<file path="config.mk">
export PLATFORM = ihp-sg13g2
export DESIGN_NAME = mult_shift_add
export DESIGN_NICKNAME = d
export VERILOG_FILES = /design/src/rtl/mult_defs.sv /design/src/rtl/add_nbit.sv /design/src/rtl/mult_shift_add.sv
export SDC_FILE = /design/constraint.sdc
export NUM_CORES = 1
export LEC_CHECK = 0
export BUFFER_PORTS_ARGS = -buffer_cell sg13g2_buf_4
export CAP_MARGIN = 20
export CORE_MARGIN = 24
export CORE_UTILIZATION = 45
export CTS_CLUSTER_DIAMETER = 100
export DETAILED_ROUTE_END_ITERATION = 7
export PLACE_DENSITY = 0.73
export RECOVER_POWER = 50
export SLEW_MARGIN = 20
export SYNTH_ARGS = -nofsm -noshare
export SYNTH_HDL_FRONTEND = slang
export SYNTH_SLANG_ARGS = --single-unit
</file>
<file path="constraint.sdc">
create_clock -name clk -period 1.44 [get_ports clk]
set_clock_uncertainty 0.15 [all_clocks]
set_input_delay 0.288 -clock clk [delete_from_list [all_inputs] [get_ports clk]]
set_output_delay 0.288 -clock clk [all_outputs]
set_load 0.1 [all_outputs]
</file>
<file path="src/rtl/mult_defs.sv">
// Shared definitions for sequential shift-add style datapath blocks:
// FSM state encoding, default operand width and counter sizing helper.
package mult_defs;

  localparam int DEFAULT_N = 8;

  typedef enum logic [1:0] {
    IDLE = 2'd0,
    RUN  = 2'd1,
    DONE = 2'd2
  } mult_state_t;

  // Width of a step counter that must be able to hold the value n.
  function automatic int step_cnt_w(input int n);
    return $clog2(n + 1);
  endfunction

endpackage

</file>
<file path="src/rtl/add_nbit.sv">
// Ripple-carry adder of configurable width; the only arithmetic element
// used by the shift-add multiplier datapath.
module add_nbit #(
  parameter int Size = 8
) (
  input  logic [Size-1:0] a,
  input  logic [Size-1:0] b,
  input  logic            cin,
  output logic [Size-1:0] sum,
  output logic            cout
);

  logic [Size:0] carry;

  // NOTE: every signal written in always_comb gets a default first so no path leaves it unassigned (no latch).
  always_comb begin
    sum      = '0;
    carry    = '0;
    carry[0] = cin;
    for (int i = 0; i < Size; i++) begin
      sum[i]       = a[i] ^ b[i] ^ carry[i];
      carry[i + 1] = (a[i] & b[i]) | (carry[i] & (a[i] ^ b[i]));
    end
    cout = carry[Size];
  end

endmodule

</file>
<file path="src/rtl/mult_shift_add.sv">
// Unsigned N x N sequential multiplier: one shift-add step per clock,
// N steps per product, result held on p until the next accepted start.
module mult_shift_add
  import mult_defs::*;
#(
  parameter int N = DEFAULT_N
) (
  input  logic           clk,
  input  logic           rst_n,
  input  logic           start,
  input  logic [N-1:0]   a,
  input  logic [N-1:0]   b,
  output logic           busy,
  output logic           done,
  output logic [2*N-1:0] p
);

  localparam int CNT_W = step_cnt_w(N);
  localparam logic [CNT_W-1:0] LAST_STEP = CNT_W'(N - 1);
  localparam logic [CNT_W-1:0] STEP_ONE  = CNT_W'(1);

  mult_state_t state;
  mult_state_t next_state;

  logic [N-1:0]     mcand;
  logic [N-1:0]     acc_hi;
  logic [N-1:0]     acc_lo;   // multiplier shifts out as product bits shift in
  logic [CNT_W-1:0] step;

  logic [N-1:0]     addend;
  logic [N-1:0]     sum;
  logic             cout;
  logic             accept;
  logic             last_step;

  assign accept    = (state == IDLE) && start;
  assign last_step = (state == RUN) && (step == LAST_STEP);
  assign addend    = acc_lo[0] ? mcand : '0;

  add_nbit #(
    .Size (N)
  ) u_add (
    .a    (acc_hi),
    .b    (addend),
    .cin  (1'b0),
    .sum  (sum),
    .cout (cout)
  );

  // NOTE: sequential state uses non-blocking assignments so all registers update from pre-edge values.
  always_ff @(posedge clk or negedge rst_n) begin
    if (!rst_n) begin
      state <= IDLE;
    end else begin
      state <= next_state;
    end
  end

  always_comb begin
    next_state = state;
    unique case (state)
      IDLE:    if (start)     next_state = RUN;
      RUN:     if (last_step) next_state = DONE;
      DONE:                   next_state = IDLE;
      default:                next_state = IDLE;
    endcase
  end

  // NOTE: operand and accumulator registers are reset explicitly because p must read zero during and after reset.
  always_ff @(posedge clk or negedge rst_n) begin
    if (!rst_n) begin
      mcand  <= '0;
      acc_hi <= '0;
      acc_lo <= '0;
      step   <= '0;
    end else if (accept) begin
      mcand  <= a;
      acc_hi <= '0;
      acc_lo <= b;
      step   <= '0;
    end else if (state == RUN) begin
      {acc_hi, acc_lo} <= {cout, sum, acc_lo[N-1:1]};
      step             <= step + STEP_ONE;
    end
  end

  always_comb begin
    busy = 1'b0;
    done = 1'b0;
    unique case (state)
      RUN:     busy = 1'b1;
      DONE:    done = 1'b1;
      default: ;
    endcase
  end

  assign p = {acc_hi, acc_lo};

endmodule

</file>
<file path="ihp-sg13g2_excerpts/config.mk">
# Some lines of ihp-sg13g2/config.mk
# The design's config.mk overrides what is set with ?=.
export DONT_USE_CELLS += \
sg13g2_lgcp_1 \
sg13g2_sighold \
sg13g2_slgcp_1 \
sg13g2_dfrbp_2
export MIN_ROUTING_LAYER    ?= Metal2
export MAX_ROUTING_LAYER    ?= Metal5
</file>
<file path="ihp-sg13g2_excerpts/tech.lef">
# Some lines of ihp-sg13g2/lef/sg13g2_tech.lef
LAYER Metal2
  TYPE ROUTING ;
  DIRECTION VERTICAL ;
  PITCH 0.48 ;
  WIDTH 0.20 ;
END Metal2
LAYER Metal3
  TYPE ROUTING ;
  DIRECTION HORIZONTAL ;
  PITCH 0.42 ;
  WIDTH 0.20 ;
END Metal3
LAYER Metal4
  TYPE ROUTING ;
  DIRECTION VERTICAL ;
  PITCH 0.48 ;
  WIDTH 0.20 ;
END Metal4
LAYER Metal5
  TYPE ROUTING ;
  DIRECTION HORIZONTAL ;
  PITCH 0.42 ;
  WIDTH 0.20 ;
END Metal5
# Some lines of ihp-sg13g2/lef/sg13g2_stdcell.lef
SITE CoreSite
  CLASS CORE ;
  SIZE 0.48 BY 3.78 ;
END CoreSite
</file>
<file path="ihp-sg13g2_excerpts/setRC.tcl">
# Some lines of ihp-sg13g2/setRC.tcl
# Resistance in kohm and capacitance in pF, per um of wire. Final timing uses extracted values instead.
set_layer_rc -layer Metal2 -resistance 2.53519E-03 -capacitance 1.69121E-04
set_layer_rc -layer Metal3 -resistance 1.54329E-03 -capacitance 1.82832E-04
set_layer_rc -layer Metal4 -resistance 6.31424E-04 -capacitance 1.66454E-04
set_layer_rc -layer Metal5 -resistance 6.84051E-04 -capacitance 8.57431E-05
set_wire_rc -signal -resistance 2.07259E-03 -capacitance 1.73072E-04
set_wire_rc -clock -resistance 2.48603E-03 -capacitance 1.44812E-04
</file>
<file path="ihp-sg13g2_excerpts/cells.lib">
/* Parts of the Liberty data used for synthesis and timing (excerpt, values as in the source).
   Cells: for some kinds of gate, the type with the most total area after synthesis of the first
   run. Some cells of the worst setup path after synthesis of the first run are included. Delay
   tables are given for some arcs of that path, cut to the rows and columns near its slews and
   loads. Of an arc's conditions, only those that set its delay on the path are kept. The other
   tables are samples, cut to their first index points. Other cells, attributes and tables are
   omitted. */
/* ihp-sg13g2/lib/sg13g2_stdcell_typ_1p20V_25C.lib */
library (sg13g2_stdcell_typ_1p20V_25C) {
  delay_model : table_lookup;
  capacitive_load_unit (1,pf);
  leakage_power_unit : "1pW";
  time_unit : "1ns";
  voltage_unit : "1V";
  input_threshold_pct_fall : 50;
  input_threshold_pct_rise : 50;
  nom_temperature : 25;
  nom_voltage : 1.2;
  output_threshold_pct_fall : 50;
  output_threshold_pct_rise : 50;
  slew_lower_threshold_pct_fall : 20;
  slew_lower_threshold_pct_rise : 20;
  slew_upper_threshold_pct_fall : 80;
  slew_upper_threshold_pct_rise : 80;
  operating_conditions (sg13g2_stdcell_typ_1p20V_25C) {
    process : 1;
    temperature : 25;
    voltage : 1.2;
  }
  lu_table_template (TIMING_DELAY_7x7ds1) {
    variable_1 : input_net_transition;
    variable_2 : total_output_net_capacitance;
  }
  power_lut_template (passive_POWER_7x1ds1) {
    variable_1 : input_transition_time;
  }
  cell (sg13g2_a21o_1) {
    area : 12.7008;
    pin (X) {
      direction : "output";
      function : "((A1*A2)+B1)";
      timing () {
        related_pin : "A2";
        timing_sense : positive_unate;
        timing_type : combinational;
        when : "!B1";
        cell_rise (TIMING_DELAY_7x7ds1) {
          index_1 ("0.3294, 0.6408");
          index_2 ("0.001, 0.0234");
          values ( \
            "0.17877, 0.252846", \
            "0.232075, 0.311295" \
          );
        }
      }
    }
    pin (A1) {
      direction : "input";
      capacitance : 0.00271758;
    }
    pin (A2) {
      direction : "input";
      capacitance : 0.00280734;
    }
    pin (B1) {
      direction : "input";
      capacitance : 0.00263163;
    }
  }
  cell (sg13g2_a221oi_1) {
    area : 14.5152;
    pin (Y) {
      direction : "output";
      function : "!((A1*A2)+(B1*B2)+C1)";
      timing () {
        related_pin : "B2";
        timing_sense : negative_unate;
        timing_type : combinational;
        when : "(A1 * !A2 * B1 * !C1)";
        cell_fall (TIMING_DELAY_7x7ds1) {
          index_1 ("0.0186, 0.0966");
          index_2 ("0.001, 0.0234");
          values ( \
            "0.0498867, 0.144557", \
            "0.0800068, 0.18212" \
          );
        }
      }
    }
    pin (A1) {
      direction : "input";
      capacitance : 0.00296655;
    }
    pin (A2) {
      direction : "input";
      capacitance : 0.00300247;
    }
    pin (B1) {
      direction : "input";
      capacitance : 0.00292453;
    }
    pin (B2) {
      direction : "input";
      capacitance : 0.00302059;
    }
    pin (C1) {
      direction : "input";
      capacitance : 0.0028559;
    }
  }
  cell (sg13g2_dfrbpq_1) {
    area : 48.9888;
    cell_leakage_power : 510.516;
    pin (Q) {
      direction : "output";
      function : "IQ";
      timing () {
        related_pin : "CLK";
        timing_sense : non_unate;
        timing_type : rising_edge;
        cell_rise (TIMING_DELAY_7x7ds1) {
          index_1 ("0.0186, 0.0966");
          index_2 ("0.0648, 0.108, 0.18");
          values ( \
            "0.336742, 0.456284, 0.655461", \
            "0.374646, 0.494267, 0.693571" \
          );
        }
      }
    }
    pin (CLK) {
      direction : "input";
      capacitance : 0.00276968;
      internal_power () {
        rise_power (passive_POWER_7x1ds1) {
          index_1 ("0.0186, 0.0966");
          values ( \
            "0.0110468, 0.0106605" \
          );
        }
      }
    }
    pin (D) {
      direction : "input";
      capacitance : 0.00141962;
    }
    pin (RESET_B) {
      direction : "input";
      capacitance : 0.00508666;
    }
    ff (IQ,IQN) {
      clear : "RESET_B'";
      clocked_on : "CLK";
      next_state : "D";
    }
  }
  cell (sg13g2_nand2_1) {
    area : 7.2576;
    cell_leakage_power : 81.2456;
    pin (Y) {
      direction : "output";
      function : "!(A*B)";
    }
    pin (A) {
      direction : "input";
      capacitance : 0.00288593;
    }
    pin (B) {
      direction : "input";
      capacitance : 0.00297812;
    }
  }
  cell (sg13g2_o21ai_1) {
    area : 9.072;
    cell_leakage_power : 126.64;
    pin (Y) {
      direction : "output";
      function : "!((A1+A2)*B1)";
      timing () {
        related_pin : "A2";
        timing_sense : negative_unate;
        timing_type : combinational;
        cell_fall (TIMING_DELAY_7x7ds1) {
          index_1 ("0.0186, 0.0966");
          index_2 ("0.001, 0.0234");
          values ( \
            "0.0393224, 0.133673", \
            "0.0625656, 0.168741" \
          );
        }
      }
    }
    pin (A1) {
      direction : "input";
      capacitance : 0.00337155;
    }
    pin (A2) {
      direction : "input";
      capacitance : 0.0033406;
    }
    pin (B1) {
      direction : "input";
      capacitance : 0.00320963;
    }
  }
  cell (sg13g2_xnor2_1) {
    area : 14.5152;
    pin (Y) {
      direction : "output";
      function : "!(A^B)";
      timing () {
        related_pin : "A";
        timing_sense : positive_unate;
        timing_type : combinational;
        when : "B";
        cell_rise (TIMING_DELAY_7x7ds1) {
          index_1 ("0.174, 0.3294");
          index_2 ("0.001, 0.0234");
          values ( \
            "0.125105, 0.195179", \
            "0.155739, 0.228027" \
          );
        }
      }
    }
    pin (A) {
      direction : "input";
      capacitance : 0.00562179;
    }
    pin (B) {
      direction : "input";
      capacitance : 0.00508831;
    }
  }
}
</file>
Yosys cells after proc, flatten, opt, wreduce, memory -nomap -nowiden. Cells that the tools add are included. Widths: inputs -> output; s select.

Output and inout port bits: 18. Register bits: 30. Logic and storage cells: 65. Bits of input ports: 19.

Bitwise operators: 37. Mux-type cells: 12. Reductions and logical operators: 5. Add/subtract/negate cells: 1. Eq/ne operators: 5.

Operators with widths (number): $mux 8 (5); $and 1x1->1 (15); $xor 1x1->1 (15); $mux 4 (2); $or 1x1->1 (7); $add 4x1->4 const B (1); $eq 4x3->1 const B (1); $mux 2 (2); $ne 2x2->1 const B (2); $pmux 2 s2 (1); $eq 2x1->1 const B (1); $eq 2x2->1 const B (1); $logic_and 1x1->1 (2); $logic_not 2->1 (1); $mux 1 (2); $reduce_and 2->1 (1); $reduce_bool 2->1 (1).

Logic depth before layout (Yosys ltp). Gate-level depths: netlist of the first run.

Depth after elaboration: 18. Gate-level depth with buffers: 8. Mapped depth without buffers: 6.

Hierarchy. Synthesis of the first run repeated with hierarchy kept, for this count alone.

Cell total of the unflattened synthesis: 203. Area, all modules: 3261.7 µm².

Modules (own cells, without submodules): mult_shift_add (instances 1, cells each 134, area an instance 2543.3 µm², sequential area each 1469.7 µm²); add_nbit (instances 1, cells each 69, area an instance 718.4 µm², sequential area each 0.0 µm²).

Least setup slack after synthesis of the first run. No wires, ideal clock.

Path type: flip-flop to flip-flop. Start: reg acc_hi[0]. End: reg acc_hi[6]. Buffers on the path: 0. Slack: -0.218 ns. Clock period less this slack: 1.658 ns. Required time: 1.167 ns. Arrival: 1.385 ns. Setup time: 0.123 ns. Stages on the path, launching flop included: 7. Cells stage by stage: dfrbpq_1 -> a21o_1 -> a221oi_1 -> a21o_2 -> a221oi_1 -> xnor2_1 -> o21ai_1.

Longest elaborated chain between the ends: 16.

Ends and longest elaborated chain: start: declaration (RTL line mult_shift_add.sv:26) `logic [N-1:0] acc_hi;`; start signal: assignment (RTL line mult_shift_add.sv:82) `{acc_hi, acc_lo} <= {cout, sum, acc_lo[N-1:1]};`; $and 1x1->1 (2 in series) (RTL line add_nbit.sv:22) `carry[i + 1] = (a[i] & b[i]) | (carry[i] & (a[i] ^ b[i]));`; $or 1x1->1 (RTL line add_nbit.sv:22); $and 1x1->1 (RTL line add_nbit.sv:22); $or 1x1->1 (RTL line add_nbit.sv:22); $and 1x1->1 (RTL line add_nbit.sv:22); $or 1x1->1 (RTL line add_nbit.sv:22); $and 1x1->1 (RTL line add_nbit.sv:22); $or 1x1->1 (RTL line add_nbit.sv:22); $and 1x1->1 (RTL line add_nbit.sv:22); $or 1x1->1 (RTL line add_nbit.sv:22); $and 1x1->1 (RTL line add_nbit.sv:22); $or 1x1->1 (RTL line add_nbit.sv:22); $xor 1x1->1 (RTL line add_nbit.sv:21) `sum[i] = a[i] ^ b[i] ^ carry[i];`; $mux 8 (RTL line mult_shift_add.sv:81) `end else if (state == RUN) begin`; $mux 8 (RTL line mult_shift_add.sv:76) `end else if (accept) begin`.

No other way between the ends. The select of a mux whose other input is x is not followed. A chain may end at the register's enable or synchronous reset.

Worst setup path in the final report of the first run.
Start: reg mcand[0]. End: reg acc_hi[6].

Longest elaborated chain between the ends: 17.

Ends and longest elaborated chain: start: declaration (RTL line mult_shift_add.sv:25) `logic [N-1:0] mcand;`; start signal: assignment (RTL line mult_shift_add.sv:72) `mcand <= '0;`; start signal: assignment (RTL line mult_shift_add.sv:77) `mcand <= a;`; $mux 8 (RTL line mult_shift_add.sv:38) `assign addend = acc_lo[0] ? mcand : '0;`; $and 1x1->1 (2 in series) (RTL line add_nbit.sv:22); $or 1x1->1 (RTL line add_nbit.sv:22); $and 1x1->1 (RTL line add_nbit.sv:22); $or 1x1->1 (RTL line add_nbit.sv:22); $and 1x1->1 (RTL line add_nbit.sv:22); $or 1x1->1 (RTL line add_nbit.sv:22); $and 1x1->1 (RTL line add_nbit.sv:22); $or 1x1->1 (RTL line add_nbit.sv:22); $and 1x1->1 (RTL line add_nbit.sv:22); $or 1x1->1 (RTL line add_nbit.sv:22); $and 1x1->1 (RTL line add_nbit.sv:22); $or 1x1->1 (RTL line add_nbit.sv:22); $xor 1x1->1 (RTL line add_nbit.sv:21); $mux 8 (RTL line mult_shift_add.sv:81); $mux 8 (RTL line mult_shift_add.sv:76).

No other way between the ends. The select of a mux whose other input is x is not followed.

The excerpt's cells in the synthesized netlist of the first run.
Instances and area: dfrbpq_1 (number 30, area of all instances 1469.7 µm²); o21ai_1 (number 22, area of all instances 199.6 µm²); nand2_1 (number 23, area of all instances 166.9 µm²); xnor2_1 (number 6, area of all instances 87.1 µm²); a21o_1 (number 4, area of all instances 50.8 µm²); a221oi_1 (number 3, area of all instances 43.5 µm²); other types (20) (number 96, area of all instances 959.3 µm²); total (number 184, area of all instances 2976.9 µm²).

Cell delays on the worst setup path before layout of the first run. No wires, ideal clock.

Path type: flip-flop to flip-flop. Launch clock arrival: 0.0000 ns.

Arcs: dfrbpq_1 (timing arc CLK -> Q, edges rise -> rise, input slew 0.0000 ns, fanout 6, output load 0.1174 pF, cell delay 0.4733 ns); a21o_1 (timing arc A2 -> X, edges rise -> rise, input slew 0.4802 ns, fanout 2, output load 0.0062 pF, cell delay 0.2223 ns); a221oi_1 (timing arc B2 -> Y, edges rise -> fall, input slew 0.0545 ns, fanout 4, output load 0.0116 pF, cell delay 0.1101 ns); a21o_2 (timing arc A2 -> X, edges fall -> fall, input slew 0.1713 ns, fanout 4, output load 0.0108 pF, cell delay 0.1980 ns); a221oi_1 (timing arc A1 -> Y, edges fall -> rise, input slew 0.0440 ns, fanout 2, output load 0.0090 pF, cell delay 0.1875 ns); xnor2_1 (timing arc A -> Y, edges rise -> rise, input slew 0.1858 ns, fanout 1, output load 0.0035 pF, cell delay 0.1354 ns); o21ai_1 (timing arc A2 -> Y, edges rise -> fall, input slew 0.0766 ns, fanout 1, output load 0.0014 pF, cell delay 0.0586 ns).

Arrival: 1.3850 ns. Required time: 1.1668 ns. Slack: -0.2182 ns.

==> metrics.txt, run 1 <==
# TYPE chip_impl_metric gauge
chip_impl_metric{name="max_cap_viol",unit=""} 0
chip_impl_metric{name="timing.final.hold_violations",unit=""} 0
chip_impl_metric{name="post_synth_instance_area",unit="um2"} 2980
chip_impl_metric{name="fmax",unit="GHz"} 0.746
chip_impl_metric{name="num_tap_cells",unit=""} 0
chip_impl_metric{name="yosys_warns",unit=""} 1
chip_impl_metric{name="htree_num_levels",unit=""} 3
chip_impl_metric{name="rrSetupSlack",unit="ns"} 0.1
chip_impl_metric{name="length_in_cells_of_the_worst_reg_to_reg_path",unit=""} 6
chip_impl_info{name="outcome",value="completed"} 1
chip_impl_metric{name="cts_hold_buf",unit=""} 0
chip_impl_info{name="rr_startpoint",value="mcand[0]$_DFFE_PN0P_"} 1
chip_impl_metric{name="finalCriticalPeriod",unit="ns"} 1.34
chip_impl_metric{name="num_rows",unit=""} 20
chip_impl_metric{name="yosys_register_bits",unit=""} 30
chip_impl_metric{name="routed_wirelength",unit="um"} 6340
chip_impl_metric{name="finalWeightedCongestion",unit=""} 0.460
chip_impl_metric{name="drt-wirelength-per-cell",unit="um"} 25.5
chip_impl_metric{name="clk_pin_slew",unit="ns"} 0.04
chip_impl_metric{name="io_pins",unit=""} 37
chip_impl_metric{name="worst_ir_drop_vdd",unit="mV"} 5.38
chip_impl_metric{name="required_arrival_time_at_the_worst_endpoint",unit="ns"} 1.39
chip_impl_metric{name="core_area",unit="um2"} 6130
chip_impl_metric{name="crit_path_max_fanout",unit=""} 5
chip_impl_metric{name="metal4_length",unit="um"} 273
chip_impl_metric{name="powerDensity",unit="nW/um2"} 1260
chip_impl_metric{name="first_pass_grt_wire_length",unit="um"} 9960
chip_impl_info{name="start_to_end_type_of_the_worst_setup_path",value="flip-flop to flip-flop"} 1
chip_impl_metric{name="synth.yosys.seq_area_share",unit=""} 0.494
chip_impl_metric{name="synthesis.area_per_instance",unit="um2"} 16.2
chip_impl_metric{name="layout_utilization",unit=""} 0.613
chip_impl_metric{name="wl_metal2",unit="um"} 3360
chip_impl_info{name="cts_tree",value="built"} 1
chip_impl_metric{name="grt_pass1_vias",unit=""} 1550
chip_impl_info{name="cp-end-kind",value="flip-flop"} 1
chip_impl_metric{name="area_growth",unit="%"} 26.3
chip_impl_metric{name="post-route-drc-count",unit=""} 0
chip_impl_metric{name="port_buffers",unit=""} 36
chip_impl_metric{name="largest_net_degree_at_the_start_of_global_routing",unit=""} 9
chip_impl_metric{name="tightestPinTransition",unit="ns"} 0.449
chip_impl_metric{name="relSlewSlack",unit=""} 0.821
chip_impl_metric{name="leakage",unit="uW"} 0.172
chip_impl_metric{name="fin_worst_hold_slack",unit="ns"} 0.0892
chip_impl_metric{name="drtPass1Iterations",unit=""} 4
chip_impl_metric{name="number_of_antenna_violations_at_the_first_check_in_global_routing",unit=""} 0
chip_impl_metric{name="synth_compound_area_frac",unit=""} 0.174
chip_impl_metric{name="net_switching_power",unit="uW"} 1960
chip_impl_metric{name="layout.nets",unit=""} 263
chip_impl_info{name="min_from",value="a[3]"} 1
chip_impl_metric{name="netlist_instances",unit=""} 184
chip_impl_metric{name="antenna_cells_inserted",unit=""} 0
chip_impl_info{name="cell_at_the_root_of_the_clock_tree",value="sg13g2_buf_4"} 1
chip_impl_metric{name="post_synth_num_cell_types",unit=""} 26
chip_impl_metric{name="cp_data_arrival_time",unit="ns"} 1.29
chip_impl_metric{name="drv_slew",unit=""} 0
chip_impl_metric{name="report.power.total",unit="uW"} 4740
chip_impl_metric{name="synth_xor_xnor_area_share",unit=""} 0.0585
chip_impl_metric{name="die-area",unit="um2"} 16700
chip_impl_info{name="hold_path.class",value="input port to flip-flop"} 1
chip_impl_metric{name="drt_iter0_drc",unit=""} 167
chip_impl_metric{name="groute.usage.overall",unit=""} 0.0560
chip_impl_metric{name="setup_viol_count_final",unit=""} 0
chip_impl_metric{name="cts-root-to-sink-buffers",unit=""} 2
chip_impl_metric{name="synth_simple_gate_area_share",unit=""} 0.193
chip_impl_metric{name="clock-sinks",unit=""} 30
chip_impl_metric{name="max_fanout_violation_count",unit=""} 0
chip_impl_metric{name="wire_length_on_metal3",unit="um"} 2710
chip_impl_info{name="dominant_combinational_cell_family_by_area_after_synthesis",value="simple AND/OR/NAND/NOR gates"} 1
chip_impl_metric{name="fp.dieH",unit="um"} 129
chip_impl_metric{name="p_seq_frac",unit=""} 0.420
chip_impl_metric{name="hpwl",unit="um"} 5070
chip_impl_info{name="holdPathEnd",value="mcand[3]$_DFFE_PN0P_"} 1
chip_impl_metric{name="combinationalPowerShare",unit=""} 0.476
chip_impl_metric{name="avgViaCountPerCell",unit=""} 6.34
chip_impl_metric{name="start_util",unit=""} 0.486
chip_impl_metric{name="vias",unit=""} 1579
chip_impl_info{name="cp-start-kind",value="flip-flop"} 1
chip_impl_metric{name="remaining_global_route_overflow",unit=""} 0
chip_impl_metric{name="yosys-mux-area-fraction",unit=""} 0.0427
chip_impl_metric{name="syn-num-nets",unit=""} 203
chip_impl_metric{name="switch_share",unit=""} 0.414
chip_impl_metric{name="cts_inserted_buffers",unit=""} 9
chip_impl_info{name="grt_setup_unrepaired",value="false"} 1
chip_impl_metric{name="power.share.clock",unit=""} 0.104
chip_impl_metric{name="antenna_left",unit=""} 0
chip_impl_metric{name="num-fill-cells",unit=""} 323
chip_impl_metric{name="die_w",unit="um"} 129
chip_impl_info{name="r2r_end",value="acc_hi[6]$_DFFE_PN0P_"} 1
chip_impl_metric{name="drive_gt1_frac",unit=""} 0.201
chip_impl_metric{name="final.period_utilization",unit=""} 0.931
chip_impl_metric{name="clkLatencyLatePin",unit="ns"} 0.22
chip_impl_metric{name="intPower",unit="uW"} 2780
chip_impl_metric{name="depth_of_the_worst_hold_timing_path",unit=""} 3
-- worst max-delay path by stage --
| stage | startpoint | endpoint | slack, ns | cells after the start |
|---|---|---|---|---|
| final | mcand[0]$_DFFE_PN0P_ | acc_hi[6]$_DFFE_PN0P_ | 0.1 | 6 |
| after global routing | mcand[0]$_DFFE_PN0P_ | acc_hi[2]$_DFFE_PN0P_ | 0.003 | 7 |
| after CTS | mcand[0]$_DFFE_PN0P_ | acc_hi[6]$_DFFE_PN0P_ | 0.04 | 6 |
| after detailed placement | mcand[0]$_DFFE_PN0P_ | acc_hi[6]$_DFFE_PN0P_ | 0.06 | 6 |
| after global placement | mcand[0]$_DFFE_PN0P_ | acc_hi[6]$_DFFE_PN0P_ | 0.11 | 6 |
| after floorplan | acc_hi[0]$_DFFE_PN0P_ | acc_hi[6]$_DFFE_PN0P_ | -0.002 | 6 |
-- registers in the layout (all words and copies together), names as in the netlist --
signal,flops
step,4
acc_hi,8
acc_lo,8
mcand,8
state,2
-- area by class of cell --
| type | instances | area (um2) | area share |
|---|---|---|---|
| inverters | 11 | 61.7 | 0.0164 |
| clock buffers | 14 | 167 | 0.0444 |
| multi-input cells | 136 | 1390 | 0.370 |
| flip-flops and latches | 30 | 1480 | 0.394 |
| repair buffers | 56 | 650 | 0.173 |
| clock inverters | 2 | 10.9 | 0.00289 |
-- Yosys cell counts --
cell,instances,area [um2]
sg13g2_o21ai_1,22,200
sg13g2_nor2b_1,1,9.07
sg13g2_xnor2_1,6,87.1
sg13g2_a21o_1,4,50.8
sg13g2_nand3_1,8,72.6
sg13g2_a221oi_1,3,43.5
sg13g2_nand2b_1,3,27.2
sg13g2_a21oi_1,5,45.4
sg13g2_mux2_1,7,127
sg13g2_or4_1,1,14.5
sg13g2_nand4_1,3,32.7
sg13g2_dfrbpq_1,30,1470
sg13g2_nor3_1,4,36.3
sg13g2_inv_1,11,59.9
sg13g2_a21o_2,1,14.5
sg13g2_nor4_1,1,10.9
sg13g2_and2_1,4,36.3
sg13g2_buf_2,3,27.2
sg13g2_buf_1,4,29.0
sg13g2_and3_1,1,12.7
sg13g2_xor2_1,6,87.1
sg13g2_nand3b_1,3,38.1
sg13g2_or2_1,4,36.3
sg13g2_nand2_1,23,167
sg13g2_nor2_1,11,79.8
sg13g2_a22oi_1,15,163
-- repair_timing --
action,in CTS,in global routing
setup buffers,0,1
gates resized for setup,0,1
endpoints found under the setup margin,0,3
-- placed cells by master (no fill, tap or decap) --
cell / instances
sg13g2_inv_2: 1
sg13g2_and2_1: 4
sg13g2_or4_1: 1
sg13g2_buf_1: 28
sg13g2_dfrbpq_1: 24
sg13g2_a21oi_1: 5
sg13g2_mux2_1: 7
sg13g2_nand4_1: 3
sg13g2_nor3_1: 4
sg13g2_buf_8: 1
sg13g2_nor4_1: 1
sg13g2_nor2_1: 11
sg13g2_o21ai_1: 22
sg13g2_a22oi_1: 15
sg13g2_inv_1: 12
sg13g2_a21o_1: 4
sg13g2_or2_1: 4
sg13g2_dfrbpq_2: 6
sg13g2_and3_1: 1
sg13g2_nand3_1: 8
sg13g2_nand2b_1: 3
sg13g2_xor2_1: 6
sg13g2_nand2_1: 23
sg13g2_a21o_2: 1
sg13g2_buf_4: 40
sg13g2_buf_2: 1
sg13g2_nor2b_1: 1
sg13g2_a221oi_1: 3
sg13g2_xnor2_1: 6
sg13g2_nand3b_1: 3
-- routing by layer --
layer	vias up	part of all wire	GRT usage
Metal1	804	-	-
Metal2	716	0.53	0.150
Metal3	59	0.43	0.0818
Metal4	0	0.043	0
Metal5	-	0	0
-- worst max-delay path: stages, from the launching register on --
cell and delay [ns]:
sg13g2_dfrbpq_1 0.23, sg13g2_a21o_1 0.14, sg13g2_a221oi_1 0.09, sg13g2_a21o_2 0.18
sg13g2_a221oi_1 0.22, sg13g2_xnor2_1 0.14, sg13g2_o21ai_1 0.07
-- through the flow --
stage               instance area [um2]  cells  setup TNS [ns]  setup WS [ns]
floorplan                          2990    184        -0.00212       -0.00212
global placement                   3610    232               0          0.106
detailed placement                 3610    232               0         0.0643
CTS                                3790    248               0         0.0367
global route                       3760    249               0        0.00317
finish                             3760    249               0         0.0993
-- kinds of logic after synthesis --
family,count (synthesis)
and+or+nand+nor,67
AOI/OAI and AO/OA,50
DFF,30
buffers and inverters,18
xor gates and xnor gates,12
muxes,7
-- power by group through the flow --
stage	Clock [uW]	Combinational [uW]	Sequential, uW
2_1_floorplan	0	1030	2580
3_3_place_gp	0	2220	1990
3_5_place_dp	0	2270	2010
4_1_cts	505	2280	2000
5_1_grt	543	2410	2040
6_report	491	2250	1990
(Power assumes the default switching activity.)
==> run 2: changes to the inputs <==
- ABC_AREA: default -> 1
- PLACE_DENSITY: 0.73 -> 0.74
==> metrics.txt, run 2 <==
# TYPE chip_impl_metric gauge
chip_impl_info{name="cell_at_the_root_of_the_clock_tree",value="sg13g2_buf_4"} 1
chip_impl_metric{name="relSlewSlack",unit=""} 0.828
chip_impl_info{name="path_common_cell",value="sg13g2_nand2_2"} 1
chip_impl_metric{name="die_w",unit="um"} 127
chip_impl_info{name="cts_tree",value="built"} 1
chip_impl_metric{name="largest_net_degree_at_the_start_of_global_routing",unit=""} 9
chip_impl_metric{name="syn-num-nets",unit=""} 188
chip_impl_metric{name="first_pass_grt_wire_length",unit="um"} 9200
chip_impl_metric{name="layout.nets",unit=""} 276
chip_impl_info{name="holdPathEnd",value="mcand[6]$_DFFE_PN0P_"} 1
chip_impl_metric{name="remaining_global_route_overflow",unit=""} 0
chip_impl_info{name="start_to_end_type_of_the_worst_setup_path",value="flip-flop to flip-flop"} 1
chip_impl_metric{name="antenna_cells_inserted",unit=""} 0
chip_impl_info{name="largestRegisters",value="acc_hi x8, acc_lo x8, mcand x8"} 1
chip_impl_metric{name="setup_viol_count_final",unit=""} 4
chip_impl_info{name="r2r_end",value="acc_hi[7]$_DFFE_PN0P_"} 1
chip_impl_metric{name="number_of_antenna_violations_at_the_first_check_in_global_routing",unit=""} 0
chip_impl_metric{name="post_layout_nonfiller_instances",unit=""} 262
chip_impl_info{name="synth.top_cells.by_area",value="sg13g2_dfrbpq_1, sg13g2_nand2_1, sg13g2_nand2_2, sg13g2_mux2_1, sg13g2_nand3_1"} 1
chip_impl_metric{name="vias",unit=""} 1376
chip_impl_info{name="highest_count_cells_in_the_layout_ignoring_fill_and_taps",value="sg13g2_buf_1, sg13g2_buf_4, sg13g2_nand2_1"} 1
chip_impl_metric{name="worst_ir_drop_vdd",unit="mV"} 5.63
chip_impl_metric{name="post_synth_num_cell_types",unit=""} 22
chip_impl_info{name="rr_startpoint",value="acc_lo[0]$_DFFE_PN0P_"} 1
chip_impl_metric{name="cp_data_arrival_time",unit="ns"} 1.46
chip_impl_metric{name="fmax",unit="GHz"} 0.667
chip_impl_metric{name="yosys_warns",unit=""} 1
chip_impl_info{name="outcome",value="finished with violations"} 1
chip_impl_metric{name="num_tap_cells",unit=""} 0
chip_impl_metric{name="post-route-drc-count",unit=""} 0
chip_impl_metric{name="cts_inserted_buffers",unit=""} 9
chip_impl_metric{name="antenna_left",unit=""} 0
chip_impl_metric{name="synth.yosys.seq_area_share",unit=""} 0.519
chip_impl_metric{name="length_in_cells_of_the_worst_reg_to_reg_path",unit=""} 16
chip_impl_metric{name="fp.dieH",unit="um"} 127
chip_impl_metric{name="placed_cells",unit=""} 216
chip_impl_metric{name="finalCriticalPeriod",unit="ns"} 1.50
chip_impl_metric{name="drt_iter0_drc",unit=""} 104
chip_impl_metric{name="num_rows",unit=""} 20
chip_impl_metric{name="placement.setup.worst_slack",unit="ns"} -0.0250
chip_impl_metric{name="groute.usage.overall",unit=""} 0.0531
chip_impl_info{name="post-synth-top-count-cell",value="sg13g2_nand2_1"} 1
chip_impl_metric{name="rrSetupSlack",unit="ns"} -0.06
chip_impl_metric{name="netlist.area_leader.share",unit=""} 0.519
chip_impl_metric{name="max_cap_viol",unit=""} 0
chip_impl_metric{name="powerDensity",unit="nW/um2"} 1240
chip_impl_metric{name="tightestPinTransition",unit="ns"} 0.431
chip_impl_metric{name="clk_pin_slew",unit="ns"} 0.04
chip_impl_metric{name="post_synth_instance_area",unit="um2"} 2830
chip_impl_metric{name="drt-wirelength-per-cell",unit="um"} 22.0
chip_impl_metric{name="final.period_utilization",unit=""} 1.04
chip_impl_metric{name="cts_hold_buf",unit=""} 0
chip_impl_metric{name="dpl-instance-area",unit="um2"} 3350
chip_impl_metric{name="max_fanout_violation_count",unit=""} 0
chip_impl_metric{name="avgViaCountPerCell",unit=""} 5.25
chip_impl_metric{name="timing.final.hold_violations",unit=""} 0
chip_impl_metric{name="required_arrival_time_at_the_worst_endpoint",unit="ns"} 1.40
chip_impl_info{name="violations",value="negative setup slack"} 1
chip_impl_metric{name="port_buffers",unit=""} 36
chip_impl_metric{name="start_util",unit=""} 0.473
chip_impl_metric{name="drive_gt1_frac",unit=""} 0.260
chip_impl_info{name="mostFrequentLayoutCell",value="sg13g2_buf_1"} 1
chip_impl_metric{name="core_area",unit="um2"} 5990
chip_impl_metric{name="cts-root-to-sink-buffers",unit=""} 2
chip_impl_metric{name="hpwl",unit="um"} 4300
chip_impl_metric{name="critical_path.max_stage_delay",unit="ns"} 0.22
chip_impl_info{name="hold_path.class",value="input port to flip-flop"} 1
chip_impl_metric{name="clkLatencyLatePin",unit="ns"} 0.22
chip_impl_metric{name="depth_of_the_worst_hold_timing_path",unit=""} 2
chip_impl_metric{name="drv_slew",unit=""} 0
chip_impl_metric{name="synthesis.area_per_instance",unit="um2"} 16.7
chip_impl_metric{name="timing.final.ws_setup",unit="ns"} -0.0602
chip_impl_metric{name="layout_utilization",unit=""} 0.623
chip_impl_metric{name="drtPass1Iterations",unit=""} 4
chip_impl_metric{name="routed_wirelength",unit="um"} 5760
chip_impl_metric{name="io_pins",unit=""} 37
chip_impl_info{name="cp-start-kind",value="flip-flop"} 1
chip_impl_metric{name="clock-sinks",unit=""} 30
chip_impl_metric{name="htree_num_levels",unit=""} 3
chip_impl_metric{name="finalWeightedCongestion",unit=""} 0.486
chip_impl_metric{name="num-fill-cells",unit=""} 323
chip_impl_info{name="critical-path-slowest-cell",value="sg13g2_dfrbpq_2"} 1
chip_impl_metric{name="yosys_register_bits",unit=""} 30
chip_impl_metric{name="crit_path_max_fanout",unit=""} 6
chip_impl_info{name="grt_setup_unrepaired",value="true"} 1
chip_impl_metric{name="fin_worst_hold_slack",unit="ns"} 0.102
chip_impl_info{name="cp-end-kind",value="flip-flop"} 1
chip_impl_info{name="synth_area_leader_cell",value="sg13g2_dfrbpq_1"} 1
chip_impl_info{name="synth.cells.most_frequent",value="sg13g2_nand2_1, sg13g2_dfrbpq_1, sg13g2_nand3_1"} 1
chip_impl_metric{name="finish.instance_area",unit="um2"} 3730
chip_impl_metric{name="die-area",unit="um2"} 16200
chip_impl_metric{name="grt_pass1_vias",unit=""} 1456
chip_impl_info{name="ys_dominant_reg_cell",value="sg13g2_dfrbpq_1"} 1
chip_impl_metric{name="leakage",unit="uW"} 0.166
chip_impl_info{name="min_from",value="a[6]"} 1
chip_impl_info{name="critical_path.cell_chain",value="nand3_1 -> o21ai_1 -> nand2_2 -> nand2_2 -> nand2_2 -> nand2_2 -> nand2_2 -> nand2_2 -> nand2_2 -> nand2_2 -> nand2_2 -> nand2_2 -> nand2_2 -> nand2_2 -> nand2_2 -> nand2_2"} 1
chip_impl_metric{name="area_growth",unit="%"} 31.7
chip_impl_metric{name="netlist_instances",unit=""} 169
[run 2: cell count changes in the layout (fill, tap and decap cells not counted), sizes merged, moves of 4 or more]
cell,before,now
xor2,6,0
or2,4,0
xnor2,6,1
nor2b,1,6
o21ai,22,10
a21oi,5,11
nand3,8,16
nand2,23,49
a22oi,15,1
buf,70,98
[run 2: repair_timing]
action | 4_1_cts | 5_1_grt
setup buffers | 26 | 12
endpoints found under the hold margin | 0 | 0
pin swaps | 3 | 8
gates resized for setup | 0 | 9
endpoints found under the setup margin | 2 | 7
[run 2: logic make-up after synthesis]
family,after synthesis,synth area share
multiplexers,8,0.0513
AND/OR/NAND/NOR,90,0.275
AO/OA/AOI/OAI,24,0.0801
flip-flops,30,0.519
XOR/XNOR,1,0.00513
buffers and inverters,16,0.0692
[run 2: per-stage QoR]
| stage | power [uW] | TNS [ns] |
|---|---|---|
| floorplan | 3550 | -0.560 |
| global placement | 3950 | 0 |
| detailed placement | 4010 | -0.0345 |
| finish | 4610 | -0.128 |
| CTS | 4600 | -0.0119 |
| global route | 4890 | -0.561 |
[run 2: final cells by class]
type	count	area, um2	share of cell area
Sequential cell	30	1480	0.396
Multi-Input combinational cell	123	1180	0.316
Timing Repair Buffer	84	840	0.225
Clock buffer	14	167	0.0448
Inverter	9	54.4	0.0146
Clock inverter	2	10.9	0.00292
[run 2: power breakdown]
| group | internal [uW] | total [uW] | switching, uW |
|---|---|---|---|
| Clock | 271 | 487 | 215 |
| Sequential | 1710 | 1910 | 202 |
| Combinational | 744 | 2210 | 1470 |
[run 2: critical path, delay by kind of cell, from the launching register on]
family / cells / cell delay (ns)
compound gates: 1 / 0.17
flops: 1 / 0.22
simple gates: 15 / 0.85
[run 2: per-layer routing]
| metal | GRT usage | wire length (um) | share of wire | vias to the layer above |
|---|---|---|---|---|
| Metal4 | 0 | 111 | 0.019 | 0 |
| Metal3 | 0.0743 | 2150 | 0.37 | 23 |
| Metal5 | 0 | 0 | 0 | - |
| Metal2 | 0.147 | 3490 | 0.61 | 590 |
| Metal1 | - | - | - | 763 |
[run 2: worst max-delay path by stage]
stage                                startpoint               endpoint  slack [ns]  depth (start not counted)
after floorplan           acc_lo[0]$_DFFE_PN0P_  acc_hi[7]$_DFFE_PN0P_       -0.22                         17
after global placement    acc_lo[0]$_DFFE_PN0P_  acc_hi[7]$_DFFE_PN0P_        0.08                         16
after detailed placement   mcand[0]$_DFFE_PN0P_  acc_hi[7]$_DFFE_PN0P_       -0.03                         16
after CTS                 acc_lo[0]$_DFFE_PN0P_  acc_hi[7]$_DFFE_PN0P_       -0.01                         16
after global routing      acc_lo[0]$_DFFE_PN0P_  acc_hi[7]$_DFFE_PN0P_       -0.15                         16
final                     acc_lo[0]$_DFFE_PN0P_  acc_hi[7]$_DFFE_PN0P_       -0.06                         16
==> run 3: changes to the inputs <==
- REMOVE_ABC_BUFFERS: default -> 1
- SETUP_SLACK_MARGIN: default -> 0.15
==> metrics.txt, run 3 (synthesis gave the netlist of run 2 again) <==
# TYPE chip_impl_metric gauge
chip_impl_metric{name="remaining_global_route_overflow",unit=""} 0
chip_impl_metric{name="largest_net_degree_at_the_start_of_global_routing",unit=""} 9
chip_impl_metric{name="antenna_left",unit=""} 0
chip_impl_info{name="cp-start-kind",value="flip-flop"} 1
chip_impl_info{name="highest_count_cells_in_the_layout_ignoring_fill_and_taps",value="sg13g2_buf_1, sg13g2_buf_4, sg13g2_nand2_1"} 1
chip_impl_metric{name="antenna_cells_inserted",unit=""} 0
chip_impl_metric{name="finalWeightedCongestion",unit=""} 0.533
chip_impl_metric{name="routed_wirelength",unit="um"} 6050
chip_impl_metric{name="port_buffers",unit=""} 36
chip_impl_metric{name="post-route-drc-count",unit=""} 0
chip_impl_metric{name="timing.final.hold_violations",unit=""} 0
chip_impl_info{name="grt_setup_unrepaired",value="true"} 1
chip_impl_metric{name="cts_inserted_buffers",unit=""} 9
chip_impl_info{name="start_to_end_type_of_the_worst_setup_path",value="flip-flop to flip-flop"} 1
chip_impl_metric{name="vias",unit=""} 1453
chip_impl_metric{name="layout_utilization",unit=""} 0.623
chip_impl_metric{name="groute.usage.overall",unit=""} 0.0519
chip_impl_metric{name="wire_length_on_metal3",unit="um"} 2500
chip_impl_metric{name="crit_path_max_fanout",unit=""} 7
chip_impl_metric{name="num-fill-cells",unit=""} 308
chip_impl_info{name="largestRegisters",value="acc_hi x8, acc_lo x8, mcand x8"} 1
chip_impl_metric{name="fp.dieH",unit="um"} 127
chip_impl_metric{name="drt_iter0_drc",unit=""} 68
chip_impl_metric{name="max_fanout_violation_count",unit=""} 0
chip_impl_metric{name="leakage",unit="uW"} 0.168
chip_impl_metric{name="first_pass_grt_wire_length",unit="um"} 9140
chip_impl_metric{name="clock-sinks",unit=""} 30
chip_impl_info{name="cts_tree",value="built"} 1
chip_impl_metric{name="tightestPinTransition",unit="ns"} 0.426
chip_impl_info{name="cp-end-kind",value="flip-flop"} 1
chip_impl_metric{name="relSlewSlack",unit=""} 0.830
chip_impl_metric{name="depth_of_the_worst_hold_timing_path",unit=""} 2
chip_impl_metric{name="metal4_length",unit="um"} 133
chip_impl_metric{name="htree_num_levels",unit=""} 3
chip_impl_metric{name="timing.final.ws_setup",unit="ns"} -0.0489
chip_impl_metric{name="num_tap_cells",unit=""} 0
chip_impl_metric{name="fmax",unit="GHz"} 0.672
chip_impl_info{name="mostFrequentLayoutCell",value="sg13g2_buf_1"} 1
chip_impl_metric{name="dpl-instance-area",unit="um2"} 3340
chip_impl_metric{name="die_w",unit="um"} 127
chip_impl_metric{name="powerDensity",unit="nW/um2"} 1230
chip_impl_metric{name="finish.instance_area",unit="um2"} 3730
chip_impl_metric{name="final.period_utilization",unit=""} 1.03
chip_impl_info{name="cell_at_the_root_of_the_clock_tree",value="sg13g2_buf_4"} 1
chip_impl_metric{name="drive_gt1_frac",unit=""} 0.248
chip_impl_metric{name="number_of_antenna_violations_at_the_first_check_in_global_routing",unit=""} 0
chip_impl_metric{name="drv_slew",unit=""} 0
chip_impl_info{name="top_layer",value="Metal4"} 1
chip_impl_info{name="violations",value="negative setup slack"} 1
chip_impl_metric{name="length_in_cells_of_the_worst_reg_to_reg_path",unit=""} 13
chip_impl_metric{name="required_arrival_time_at_the_worst_endpoint",unit="ns"} 1.37
chip_impl_metric{name="area_growth",unit="%"} 31.7
chip_impl_metric{name="setup_viol_count_final",unit=""} 6
chip_impl_metric{name="layout.nets",unit=""} 281
chip_impl_metric{name="cp_data_arrival_time",unit="ns"} 1.42
chip_impl_metric{name="avgViaCountPerCell",unit=""} 5.55
chip_impl_metric{name="num_rows",unit=""} 20
chip_impl_metric{name="start_util",unit=""} 0.473
chip_impl_info{name="outcome",value="finished with violations"} 1
chip_impl_metric{name="drtPass1Iterations",unit=""} 4
chip_impl_metric{name="drt-wirelength-per-cell",unit="um"} 23.1
chip_impl_metric{name="fin_setup_tns",unit="ns"} -0.177
chip_impl_metric{name="clkLatencyLatePin",unit="ns"} 0.21
chip_impl_metric{name="wl_metal2",unit="um"} 3420
chip_impl_info{name="hold_path.class",value="input port to flip-flop"} 1
chip_impl_metric{name="worst_ir_drop_vdd",unit="mV"} 9.87
chip_impl_metric{name="core_area",unit="um2"} 5990
chip_impl_metric{name="clk_pin_slew",unit="ns"} 0.04
chip_impl_metric{name="max_cap_viol",unit=""} 0
chip_impl_metric{name="finalCriticalPeriod",unit="ns"} 1.49
chip_impl_metric{name="io_pins",unit=""} 37
chip_impl_metric{name="grt_pass1_vias",unit=""} 1456
chip_impl_metric{name="die-area",unit="um2"} 16200
chip_impl_metric{name="cts-root-to-sink-buffers",unit=""} 2
chip_impl_metric{name="hpwl",unit="um"} 4200
[run 3: layout make-up]
cell class / instances / area (um2) / area share
flip-flops and latches: 30 / 1470 / 0.395
multi-input cells: 123 / 1170 / 0.313
repair buffers: 89 / 893 / 0.239
clock buffers: 9 / 131 / 0.0350
inverters: 9 / 54.4 / 0.0146
clock inverters: 2 / 10.9 / 0.00292
[run 3: worst max-delay path, stage by stage, from the launching register on]
cell,delay (ns)
sg13g2_dfrbpq_2,0.22
sg13g2_buf_1,0.10
sg13g2_buf_8,0.08
sg13g2_nand3_1,0.09
sg13g2_nor2b_2,0.11
sg13g2_nand2_2,0.05
sg13g2_buf_1,0.07
sg13g2_buf_1,0.06
sg13g2_buf_1,0.07
sg13g2_buf_1,0.08
sg13g2_buf_1,0.07
sg13g2_buf_1,0.07
sg13g2_nand2_1,0.05
sg13g2_o21ai_1,0.10
[run 3: per-layer routing]
layer / vias to the layer above / GRT usage
Metal5: - / 0
Metal4: 0 / 0
Metal3: 26 / 0.0786
Metal2: 660 / 0.136
Metal1: 767 / -
[run 3: final timing paths]
kind | startpoint | to | slack [ns]
min | a[7] | mcand[7]$_DFFE_PN0P_ | 0.11
max | acc_lo[0]$_DFFE_PN0P_ | acc_hi[2]$_DFFE_PN0P_ | -0.05
max in group asynchronous | rst_n | mcand[5]$_DFFE_PN0P_ | 0.60
min in group asynchronous | rst_n | acc_lo[3]$_DFFE_PN0P_ | 0.24
min reg2reg | step[2]$_DFFE_PN0P_ | step[2]$_DFFE_PN0P_ | 0.15
max reg2reg | acc_lo[0]$_DFFE_PN0P_ | acc_hi[2]$_DFFE_PN0P_ | -0.05
[run 3: repair_timing]
action	CTS	global route
setup buffers	30	6
setup endpoints to repair	5	9
hold buffers	0	0
pin swaps	1	6
resized for setup	4	3
[run 3: per-stage QoR]
| step | cells | power (uW) | hold slack (ns) | worst slack [ns] |
|---|---|---|---|---|
| global route | 262 | 4830 | 0.0949 | -0.132 |
| CTS | 256 | 4540 | 0.105 | 0.0477 |
| finish | 262 | 4580 | 0.113 | -0.0489 |
| floorplan | 162 | 3390 | 0.114 | -0.516 |
| detailed placement | 215 | 3990 | 0.141 | -0.00864 |
| global placement | 215 | 3950 | 0.125 | 0.0244 |
[run 3: power by group]
group          switching (uW)  internal [uW]
logic                    1480            759
registers                 210           1700
clock network             196            232
total                    1890           2690
